===== config.mk =====
export PLATFORM = asap7
export DESIGN_NAME = led_nios2_processor_oci_dct_packer
export DESIGN_NICKNAME = d
export VERILOG_FILES = /design/src/rtl/led_nios2_oci_pkg.sv /design/src/rtl/led_nios2_processor_oci_dct_outreg.sv /design/src/rtl/led_nios2_processor_oci_dct_packer.sv
export SDC_FILE = /design/constraint.sdc
export NUM_CORES = 1
export LEC_CHECK = 0
export BUFFER_PORTS_ARGS = -buffer_cell BUFx3_ASAP7_75t_R
export CAP_MARGIN = 20
export CORE_AREA = 1.5 1.5 11.5 11.7
export CORNER = BC
export DETAILED_ROUTE_END_ITERATION = 7
export DIE_AREA = 0 0 13 13.2
export PLACE_DENSITY = 0.79
export REMOVE_ABC_BUFFERS = 1
export SYNTH_ARGS = -nofsm -noshare
export SYNTH_HDL_FRONTEND = slang
export SYNTH_SLANG_ARGS = --single-unit

===== constraint.sdc =====
# times in ps, capacitances in fF
create_clock -name clk -period 230 [get_ports clk]
set_input_delay 11.5 -clock clk [delete_from_list [all_inputs] [get_ports clk]]
set_output_delay 11.5 -clock clk [all_outputs]
set_load 2 [all_outputs]

===== src/rtl/led_nios2_oci_pkg.sv =====
// Shared constants and types for the OCI direct-branch trace (DCT) packer.
package led_nios2_oci_pkg;

  localparam int DCT_SLOTS = 15;
  localparam int DCT_W     = 2 * DCT_SLOTS;
  localparam int DCT_CW    = 4;

  localparam logic [1:0] TC_NT  = 2'b00;
  localparam logic [1:0] TC_TK  = 2'b01;
  localparam logic [1:0] TC_EXC = 2'b10;

  typedef enum logic [1:0] {
    ST_EMPTY,
    ST_FILL,
    ST_BLOCKED,
    ST_FLUSH
  } dct_state_t;

endpackage


===== src/rtl/led_nios2_processor_oci_dct_outreg.sv =====
// One-entry valid/ready holding register for packed DCT words.
module led_nios2_processor_oci_dct_outreg
  import led_nios2_oci_pkg::*;
#(
  parameter int W  = DCT_W,
  parameter int CW = DCT_CW
) (
  input  logic          clk,
  input  logic          reset,
  input  logic          load,
  input  logic [W-1:0]  load_buf,
  input  logic [CW-1:0] load_cnt,
  input  logic          take,
  output logic          valid,
  output logic [W-1:0]  buffer,
  output logic [CW-1:0] count,
  output logic          free
);

  // A word leaving this cycle frees the slot for a same-edge reload.
  assign free = !valid || take;

  always_ff @(posedge clk) begin
    if (reset) begin
      valid  <= 1'b0;
      buffer <= '0;
      count  <= '0;
    end else if (load) begin
      valid  <= 1'b1;
      buffer <= load_buf;
      count  <= load_cnt;
    end else if (take) begin
      valid  <= 1'b0;
    end
  end

endmodule


===== src/rtl/led_nios2_processor_oci_dct_packer.sv =====
// Packs 2-bit direct-branch trace codes into 15-slot words; emits on full, flush or trace stop.
module led_nios2_processor_oci_dct_packer
  import led_nios2_oci_pkg::*;
#(
  parameter int SLOTS = DCT_SLOTS,
  parameter int CNT_W = DCT_CW
) (
  input  logic                 clk,
  input  logic                 reset,
  input  logic                 trc_on,
  input  logic                 frame_valid,
  input  logic [1:0]           frame_data,
  output logic                 frame_ready,
  input  logic                 flush_req,
  output logic                 flush_ack,
  output logic [2*SLOTS-1:0]   dct_buffer,
  output logic [CNT_W-1:0]     dct_count,
  output logic                 dct_valid,
  input  logic                 dct_ready,
  output logic [7:0]           drop_cnt
);

  dct_state_t           state, state_nxt;
  logic [2*SLOTS-1:0]   acc_buf, acc_wr;
  logic [CNT_W-1:0]     acc_cnt, load_cnt;
  logic                 trc_q, armed;
  logic                 accept, fall, last, out_free, load, ack_set;

  assign fall        = trc_q && !trc_on;
  assign frame_ready = !reset && trc_on && (state == ST_EMPTY || state == ST_FILL);
  assign accept      = frame_valid && frame_ready;
  assign last        = accept && (acc_cnt == CNT_W'(SLOTS - 1));
  assign load_cnt    = acc_cnt + CNT_W'(accept);

  always_comb begin
    acc_wr = acc_buf;
    if (accept) acc_wr[{acc_cnt, 1'b0} +: 2] = frame_data;
  end

  always_ff @(posedge clk) begin
    if (reset) state <= ST_EMPTY;
    else       state <= state_nxt;
  end

  always_comb begin
    state_nxt = state;
    case (state)
      ST_EMPTY:   if (accept) state_nxt = flush_req ? ST_FLUSH : ST_FILL;
      ST_FILL: begin
        if (last)                    state_nxt = out_free ? ST_EMPTY : ST_BLOCKED;
        else if (flush_req || fall)  state_nxt = ST_FLUSH;
      end
      ST_BLOCKED: if (out_free) state_nxt = ST_EMPTY;
      ST_FLUSH:   if (out_free) state_nxt = ST_EMPTY;
      default:    state_nxt = ST_EMPTY;
    endcase
  end

  // An idle flush acks once per request level; a held request is re-armed only by dropping it.
  always_comb begin
    load    = 1'b0;
    ack_set = 1'b0;
    case (state)
      ST_EMPTY: ack_set = !accept && (fall || (flush_req && armed));
      ST_FILL: if (last && out_free) begin
        load    = 1'b1;
        ack_set = flush_req;
      end
      ST_BLOCKED: if (out_free) begin
        load    = 1'b1;
        ack_set = flush_req;
      end
      ST_FLUSH: if (out_free) begin
        load    = 1'b1;
        ack_set = 1'b1;
      end
      default: ;
    endcase
  end

  always_ff @(posedge clk) begin
    if (reset) begin
      acc_buf   <= '0;
      acc_cnt   <= '0;
      trc_q     <= 1'b0;
      armed     <= 1'b1;
      flush_ack <= 1'b0;
      drop_cnt  <= '0;
    end else begin
      trc_q     <= trc_on;
      flush_ack <= ack_set;
      if (!flush_req)  armed <= 1'b1;
      else if (ack_set) armed <= 1'b0;
      if (load) begin
        acc_buf <= '0;
        acc_cnt <= '0;
      end else if (accept) begin
        acc_buf <= acc_wr;
        acc_cnt <= load_cnt;
      end
      if (frame_valid && !trc_on && drop_cnt != 8'hFF) drop_cnt <= drop_cnt + 8'd1;
    end
  end

  led_nios2_processor_oci_dct_outreg #(.W(2*SLOTS), .CW(CNT_W)) u_outreg (
    .clk      (clk),
    .reset    (reset),
    .load     (load),
    .load_buf (acc_wr),
    .load_cnt (load_cnt),
    .take     (dct_ready),
    .valid    (dct_valid),
    .buffer   (dct_buffer),
    .count    (dct_count),
    .free     (out_free)
  );

endmodule


==> impl_metrics.csv, run 1 <==
group,metric,value,unit
critical_path,cpPeakStageDelay,55,ps
placed_design,portBuffers,52,
routing,first_pass_iters,3,
layout,antenna_cells,0,
critical_path,worstSetupStartpointType,"flop",
global_routing,track_usage,7.20,%
clocking,cts.clk_slew.worst_paths,28,ps
hold_path,min-delay-path-class,"input pin to flop",
yosys,synthSimpleGateAreaFrac,25.3,%
yosys,post-synth-top-count-cell,"DFFHQNx1",
floorplanning,dieWidth,13,um
critical_path,crit_buf_inv,1,
pwr,p_switching,276,uW
yosys,ys_top_cells_by_count,"DFFHQNx1, INVx1, AND2x2, OA21x2, NAND2x1",
floorplanning,dieHeight,13.2,um
pwr,pwr_density_cell,16000,nW/um2
pwr,pwr-share-clk,26.3,%
layout,post-route-cell-area,63.7,um2
routing,wl_per_cell,1.71,um
yosys,synth_area_leaders,"DFFHQNx1, OA21x2, AND2x2, AOI21x1, NAND2x1",
floorplanning,rows,37,
sta,clock_skew,3.82,ps
critical_path,path_common_cell,"OA21x2",
clocking,cts_buffers,9,
critical_path,cp_max_fo,8,
global_routing,grt_pass1_wl,1660,um
routing,via_per_inst,6.76,
critical_path,cp-end-kind,"flop",
pwr,switching_share,27.1,%
sta,period_share,89.3,%
clocking,root_buffer,"BUFx2",
yosys,synthArstFlopShare,0,%
global_routing,overflow,0,
routing,first_iter_violations,85,
sta,maxSlewViolCount,0,
yosys,ys_types,30,
clocking,cts_max_level,3,
placed_design,hpwl,716,um
critical_path,path_cells,"AND2x4 -> AND5x2 -> AO32x1 -> BUFx3 -> OA21x2 -> OA21x2",
pwr,seqPwrFrac,56.9,%
layout,drive_above_1_share,43.3,%
sta,rsz0062_at_grt,"no",
clocking,cts_tree,"done",
yosys,yosysWarnings,1,
yosys,synth_xor_area_share,1.72,%
global_routing,gr-max-usage-layer,"M2",
floorplanning,io_pins,53,
routing,drcViolationCount,0,
sta,worst_slack,24.5,ps
pwr,pwr-share-comb,16.8,%
yosys,syn_inst,430,
sta,fmax,4870,MHz
yosys,yosys_most_used_dff,"DFFHQNx1",
critical_path,critPathSlowestCell,"DFFHQNx1",
layout,fin_nets,501,
floorplanning,coreArea,99.3,um2
floorplanning,dieArea,172,um2
sta,setup_viol,0,
critical_path,path_delay_family,"compound AO/OA/AOI/OAI gates",
critical_path,critPathRequiredTime,269,ps
global_routing,grt_max_degree,33,
global_routing,grt_pass1_vias,3680,
sta,worstMarginPinSlew,62.6,ps
yosys,synth_top_area_share,42.6,%
layout,utilization,64.1,%
yosys,syn_area,56.1,um2
yosys,synth_comb_area_leader,"simple AND/OR/NAND/NOR gates",
global_routing,use_m4,2.30,%
placed_design,dp_slack,27.2,ps
sta,min_period,205,ps
run,maxCapViolations,0,
critical_path,path_class,"flop to flop",
routing,routed_wl,978,um
global_routing,grt.m3_usage,13.9,%
pwr,peakVddDrop,0.00540,V
sta,relSlewSlack,80.4,%
floorplanning,initial_utilization,56.5,%
global_routing,grt_util_m2,16.4,%
layout,area_growth_syn_to_layout,13.5,%
routing,vias,3862,
yosys,synth.avg_cell_area,0.130,um2
critical_path,arrival,245,ps
pwr,p_leak,0.0435,uW
yosys,synth_compound_area_share,21.5,%
pwr,p_int,745,uW
outcome,status,"finished clean",
clocking,clock-sinks,82,
yosys,synthAdderAreaFrac,0,%
routing,drt.antenna.violating_nets,0,
placed_design,gp_congestion,0.545,
yosys,synth_seq_cells,82,
yosys,ys_seq_area_share,42.6,%
sta,finalHoldViolCount,0,
placed_design,dpl-instance-area,61.5,um2
clocking,cts.path.max_buffers,2,
clocking,clock_latency,48,ps
yosys,synth_area_leader_cell,"DFFHQNx1",
clocking,cts_resized,0,
power by group through the flow:
stage | logic, uW | clock network, uW | registers [uW]
final | 172 | 268 | 581
after global routing | 181 | 287 | 582
after CTS | 173 | 271 | 581
after detailed placement | 167 | 0 | 603
after global placement | 167 | 0 | 603
after floorplan | 113 | 0 | 604
worst min-delay path, stage by stage:
cell	delay, ps
BUFx2	11
BUFx3	15
AND3x1	12
OA21x2	15
per-stage QoR:
stage | total power [uW] | setup TNS, ps | std cells | hold slack (ps)
6_report | 1020 | 0 | 571 | 3.40
5_1_grt | 1050 | 0 | 571 | 0.112
4_1_cts | 1020 | 0 | 570 | 0.863
3_5_place_dp | 770 | 0 | 543 | 30.1
3_3_place_gp | 769 | 0 | 543 | 30.1
2_1_floorplan | 717 | -1329 | 405 | 6.23
cell usage in the layout, fill, tap and decap left out, types with 4 or more instances in the layout:
cell,count
OR3x1,8
NOR2x1,9
OAI21x1,6
DFFHQNx1,82
BUFx3,63
BUFx2,24
OR4x1,8
INVx1,59
AND4x1,6
OR5x1,4
OR2x2,6
OA211x2,20
AND3x1,25
AO21x1,13
XNOR2x2,6
AND2x2,43
NAND2x1,30
AND2x4,4
OA21x2,38
AOI21x1,26
layer usage:
metal	vias up	wire (um)
M3	170	474
M6	0	0
M5	0	28
M2	2099	405
M4	36	70
M1	1557	-
M7	-	0
worst paths after layout:
path | startpoint | endpoint | slack (ps) | cells past startpoint
max reg2reg | state[1]$_SDFFE_PP0P_ | u_outreg.buffer[0]$_SDFFE_PP0P_ | 25 | 6
max | state[1]$_SDFFE_PP0P_ | u_outreg.buffer[0]$_SDFFE_PP0P_ | 25 | 6
min | frame_data[0] | acc_buf[6]$_SDFFE_PP0P_ | 3 | 4
min reg2reg | acc_buf[3]$_SDFFE_PP0P_ | u_outreg.buffer[3]$_SDFFE_PP0P_ | 46 | 2
timing repair:
action,in CTS,in global routing
hold endpoints to repair,25,1
hold buffers,12,1
endpoints found under the setup margin,0,0
setup buffers,0,0
cells by family (layout without fill, tap and decap cells):
kind of cell | Yosys count | count (layout)
AND/OR/NAND/NOR | 149 | 149
flip-flops | 82 | 82
AO/OA/AOI/OAI | 109 | 109
buffers and inverters | 84 | 151
XOR/XNOR | 6 | 6
final cells by class:
type,count,area (um2)
clock buffer,13,1.04
inverter,59,2.58
sequential,82,23.9
timing repair buffer,77,6.60
multi-input combinational,264,27.2
clock inverter,2,0.146
fill,561,35.6
tap,74,2.16
registers in the layout, summed over array words and instances, names as in the netlist:
| register | count |
|---|---|
| acc_cnt | 4 |
| u_outreg.buffer | 30 |
| trc_q | 1 |
| state | 2 |
| u_outreg.valid | 1 |
| flush_ack | 1 |
| armed | 1 |
| u_outreg.count | 4 |
| acc_buf | 30 |
| drop_cnt | 8 |
(Power assumes the default switching activity.)
==> inputs of run 2 (changes only) <==
- CORE_AREA: 1.5 1.5 11.5 11.7 -> 1.5 1.5 11.3 11.5
- CTS_BUF_LIST: not set -> BUFx8_ASAP7_75t_R
- DIE_AREA: 0 0 13 13.2 -> 0 0 12.8 13
- PLACE_DENSITY: 0.79 -> 0.82
- SKIP_CTS_REPAIR_TIMING: not set -> 1
==> run 2 against run 1 <==
  * Register-to-register slack improved by 13 ps
  * Critical path depth unchanged
  * Wire length fell by 2.0%
  * Die area is 3.0% lower
  * Critical endpoint is now u_outreg.buffer[20]$_SDFFE_PP0P_
  * Fmax is 6.6% higher
  * Final area increased by 0.94%
  * Sequential share of layout area shrank 0.35 points
  * Power is 14% higher
  * Clock power rose by 51%
  * Final cell count is 1.1% lower
==> impl_metrics.csv, run 2 (same netlist as run 1, synthesis figures left out) <==
group,metric,value,unit
global_routing,grt_max_degree,33,
placed_design,gp_congestion,0.539,
critical_path,arrival,225,ps
placed_design,portBuffers,52,
global_routing,grt_pass1_wl,1600,um
sta,min_period,193,ps
critical_path,critPathSlowestCell,"DFFHQNx1",
critical_path,cp_max_fo,14,
placed_design,dpl-instance-area,61.6,um2
floorplanning,dieWidth,12.8,um
layout,antenna_cells,0,
routing,first_pass_iters,2,
clocking,cts_buffers,9,
clocking,cts_max_level,3,
floorplanning,io_pins,53,
sta,rsz0062_at_grt,"no",
pwr,p_leak,0.0445,uW
sta,fmax,5190,MHz
sta,clock_skew,2.48,ps
clocking,cts.path.max_buffers,2,
routing,via_per_inst,6.58,
layout,top_regs,"acc_buf: 30 flops, u_outreg.buffer: 30 flops, drop_cnt: 8 flops",
sta,period_share,83.8,%
routing,drt-m2-wl,379,um
sta,maxSlewViolCount,0,
critical_path,worstSetupStartpointType,"flop",
floorplanning,coreArea,95.0,um2
critical_path,path_class,"flop to flop",
hold_path,min-delay-path-class,"input pin to flop",
outcome,status,"finished clean",
sta,relSlewSlack,79.7,%
floorplanning,rows,36,
global_routing,track_usage,7.23,%
clocking,clock_latency,41,ps
routing,dr_wl_m3,461,um
global_routing,overflow,0,
routing,routed_wl,958,um
pwr,pwr_density_cell,18100,nW/um2
critical_path,cp-end-kind,"flop",
layout,fin_nets,496,
clocking,clock-sinks,82,
layout,post-route-cell-area,64.3,um2
layout,utilization,67.6,%
routing,drcViolationCount,0,
floorplanning,dieArea,166,um2
sta,worst_slack,37.3,ps
layout,layout_common_cells,"DFFHQNx1, BUFx3, INVx1",
critical_path,path_cells,"NAND2x2 -> OR5x1 -> OA31x2 -> BUFx3 -> NAND2x1 -> OA211x2",
global_routing,grt_pass1_vias,3541,
layout,drive_above_1_share,42.2,%
floorplanning,dieHeight,13,um
placed_design,place_inst,542,
critical_path,path_delay_family,"simple AND/OR/NAND/NOR gates",
critical_path,crit_buf_inv,1,
clocking,cts_tree,"done",
routing,dr_wl_m4,93,um
layout,fin_cells,565,
routing,drt.antenna.violating_nets,0,
critical_path,cpPeakStageDelay,51,ps
layout,fillCellCount,508,
sta,worstMarginPinSlew,64.9,ps
routing,vias,3716,
placed_design,dp_slack,34.4,ps
routing,first_iter_violations,77,
layout,area_growth_syn_to_layout,14.6,%
run,maxCapViolations,0,
layout,final_common_cell,"DFFHQNx1",
sta,finalHoldViolCount,0,
routing,wl_per_cell,1.70,um
clocking,root_buffer,"BUFx8",
clocking,cts.clk_slew.worst_paths,12,ps
placed_design,hpwl,690,um
critical_path,critPathRequiredTime,263,ps
floorplanning,initial_utilization,59.0,%
pwr,peakVddDrop,0.00678,V
sta,setup_viol,0,
==> run 2: cell types whose count changed in the layout (fill, tap and decap cells not counted), sizes merged <==
cell  delta
INV      +3
BUF      -7
==> run 2: area by class of cell <==
| class | instances | area, um2 | share of cell area, % |
|---|---|---|---|
| Timing Repair Buffer | 72 | 6.25 | 9.73 |
| Clock inverter | 5 | 0.262 | 0.408 |
| Clock buffer | 11 | 1.92 | 3.00 |
| Tap cell | 72 | 2.10 | 3.27 |
| Inverter | 59 | 2.58 | 4.02 |
| Sequential cell | 82 | 23.9 | 37.2 |
| Multi-Input combinational cell | 264 | 27.2 | 42.4 |
==> run 2: final timing paths <==
| path | from | end | slack (ps) | cells after the start |
|---|---|---|---|---|
| worst max-delay path | state[1]$_SDFFE_PP0P_ | u_outreg.buffer[20]$_SDFFE_PP0P_ | 37 | 6 |
| worst min-delay path | frame_data[0] | acc_buf[6]$_SDFFE_PP0P_ | 0.6 | 3 |
| worst max register to register | state[1]$_SDFFE_PP0P_ | u_outreg.buffer[20]$_SDFFE_PP0P_ | 37 | 6 |
| worst min register to register | acc_buf[26]$_SDFFE_PP0P_ | acc_buf[26]$_SDFFE_PP0P_ | 46 | 2 |
==> run 2: per-stage QoR <==
step	hold slack (ps)	TNS (ps)	power [uW]
after floorplan	6.23	-1329	717
after global placement	29.9	0	768
after detailed placement	29.6	0	770
after CTS	-13.6	0	1160
after global routing	0.387	0	1190
final	0.552	0	1160
==> run 2: metal layers <==
| metal | vias to the layer above | track usage [%] | part of all wire (%) |
|---|---|---|---|
| M1 | 1548 | - | - |
| M2 | 1949 | 15.9 | 40 |
| M4 | 33 | 3.29 | 9.7 |
| M6 | 0 | 0 | 0 |
| M5 | 0 | 1.77 | 2.4 |
| M3 | 186 | 14.3 | 48 |
| M7 | - | 0 | 0 |
==> run 2: worst reg2reg max path: stages, from the launching register on <==
cell and delay [ps]:
DFFHQNx1 51, NAND2x2 9, OR5x1 38, OA31x2 27, BUFx3 26, NAND2x1 15
OA211x2 20
==> run 2: report_power, final <==
part           switching, uW  internal (uW)
sequential              12.0            573
combinational           84.3           85.1
clock                    184            222
==> inputs of run 3 (changes only) <==
- clock period: 230 -> 190 ps (I/O delays scaled with it)
==> run 3 against run 2 <==
  * Worst hold slack improved by 0.87 ps
  * Global-route usage rose by 0.059 points
  * Clock skew rose by 0.22 ps
  * Critical path depth did not move
  * Count of clock-buffer cells in the layout did not move
  * Final cell count rose by 2.7%
  * Sequential power rose by 21%
  * Clock power rose by 21%
  * Power rose by 22%
  * Core utilization rose by 1.5 points
  * Non-clock buffer count rose by 15
  * Largest power group unchanged
==> impl_metrics.csv, run 3 (same netlist as run 1, synthesis figures left out) <==
group,metric,value,unit
routing,vias,3795,
sta,clock_skew,2.70,ps
clocking,cts_max_level,3,
floorplanning,io_pins,53,
placed_design,gp_congestion,0.543,
sta,min_period,188,ps
floorplanning,rows,36,
layout,antenna_cells,0,
sta,relSlewSlack,81.0,%
critical_path,path_class,"flop to flop",
sta,finalHoldViolCount,0,
placed_design,place_inst,556,
sta,fmax,5310,MHz
layout,fin_nets,511,
placed_design,dp_slack,-1.11,ps
routing,first_pass_iters,2,
critical_path,arrival,221,ps
critical_path,rrSetupSlack,2,ps
layout,area_growth_syn_to_layout,17.1,%
layout,fillCellCount,514,
sta,worstMarginPinSlew,60.9,ps
pwr,peakVddDrop,0.00781,V
critical_path,worstSetupStartpointType,"flop",
routing,first_iter_violations,81,
floorplanning,dieWidth,12.8,um
clocking,cts.path.max_buffers,2,
global_routing,track_usage,7.29,%
outcome,status,"finished clean",
critical_path,r2r_cells,6,
placed_design,hpwl,733,um
global_routing,overflow,0,
critical_path,path_common_cell,"OA21x2",
routing,routed_wl,980,um
clocking,cts_tree,"done",
critical_path,cpPeakStageDelay,49,ps
sta,period_share,99.2,%
pwr,pwr_density_cell,21500,nW/um2
floorplanning,dieHeight,13,um
layout,drive_above_1_share,43.9,%
critical_path,startpoint,"state[1]$_SDFFE_PP0P_",
run,maxCapViolations,0,
routing,wl_per_cell,1.69,um
clocking,clock-sinks,82,
layout,final_common_cell,"DFFHQNx1",
layout,top_regs,"acc_buf: 30 flops, u_outreg.buffer: 30 flops, drop_cnt: 8 flops",
clocking,cts.clk_slew.worst_paths,12,ps
global_routing,grt_max_degree,33,
floorplanning,dieArea,166,um2
global_routing,grt_pass1_vias,3674,
critical_path,critPathRequiredTime,222,ps
critical_path,crit_end,"u_outreg.buffer[10]$_SDFFE_PP0P_",
routing,drcViolationCount,0,
clocking,root_buffer,"BUFx8",
sta,maxSlewViolCount,0,
floorplanning,initial_utilization,59.0,%
critical_path,cp-end-kind,"flop",
pwr,p_leak,0.0463,uW
layout,utilization,69.1,%
sta,worst_slack,1.59,ps
routing,via_per_inst,6.54,
global_routing,grt_pass1_wl,1630,um
layout,layout_common_cells,"DFFHQNx1, BUFx3, INVx1",
floorplanning,coreArea,95.0,um2
routing,drt.antenna.violating_nets,0,
layout,fin_cells,580,
critical_path,cp_max_fo,18,
critical_path,r2r-start,"state[1]$_SDFFE_PP0P_",
clocking,clock_latency,41,ps
sta,setup_viol,0,
placed_design,portBuffers,52,
critical_path,r2r_end,"u_outreg.buffer[10]$_SDFFE_PP0P_",
critical_path,path_cells,"AND2x4 -> AND5x2 -> AO32x1 -> BUFx6f -> OA21x2 -> OA21x2",
sta,rsz0062_at_grt,"yes",
critical_path,critPathSlowestCell,"DFFHQNx1",
clocking,cts_buffers,9,
hold_path,min-delay-path-class,"input pin to flop",
[run 3: changes by cell type in the layout (fill, tap and decap cells not counted)]
cell / delta
AND2x6: +1
BUFx2: -1
BUFx6f: +1
AND2x4: -1
BUFx3: +15
[run 3: worst min-delay path by stage]
| stage | end | depth (start not counted) | from | slack, ps |
|---|---|---|---|---|
| 2_1_floorplan | flush_ack$_SDFF_PP0_ | 1 | reset | 4 |
| 3_3_place_gp | trc_q$_SDFF_PP0_ | 2 | trc_on | 33 |
| 3_5_place_dp | trc_q$_SDFF_PP0_ | 2 | trc_on | 33 |
| 4_1_cts | trc_q$_SDFF_PP0_ | 2 | trc_on | -11 |
| 5_1_grt | trc_q$_SDFF_PP0_ | 3 | trc_on | 1 |
| 6_report | state[1]$_SDFFE_PP0P_ | 4 | dct_ready | 1 |
[run 3: power breakdown]
group / internal, uW / switching [uW]
clock network: 269 / 223
logic: 110 / 104
registers: 694 / 14.2
[run 3: metrics by stage]
stage / setup TNS, ps / power, uW / hold WS, ps / instance area [um2]
after floorplan: -4056 / 868 / 4.23 / 53.7
after global placement: 0 / 937 / 33.2 / 62.8
after detailed placement: -7.09 / 939 / 33.2 / 62.8
after CTS: 0 / 1410 / -10.6 / 65.0
after global routing: -13.4 / 1450 / 1.49 / 65.7
final: 0 / 1410 / 1.42 / 65.7
[run 3: routing by layer]
layer | track usage (%) | vias to the layer above | wire length (um)
M1 | - | 1578 | -
M2 | 15.6 | 2020 | 390
M3 | 15.2 | 160 | 496
M4 | 2.81 | 35 | 72
M5 | 1.69 | 2 | 21
M6 | 0 | 0 | 0
M7 | 0 | - | 0
[run 3: layout make-up]
class                      instances  area (um2)  share of cell area, %
tap                               72        2.10                   3.20
sequential                        82        23.9                   36.4
clock buffer                      11        1.92                   2.93
clock inverter                     5       0.262                  0.400
multi-input combinational        264        27.3                   41.5
inverter                          59        2.58                   3.93
timing repair buffer              87        7.64                   11.6
[run 3: critical path: cells and delay by family, from the launching register on]
family                 cells  cell delay [ps]
AOI/OAI and AO/OA          3               56
and+or+nand+nor            2               51
DFF                        1               49
buffers and inverters      1               17
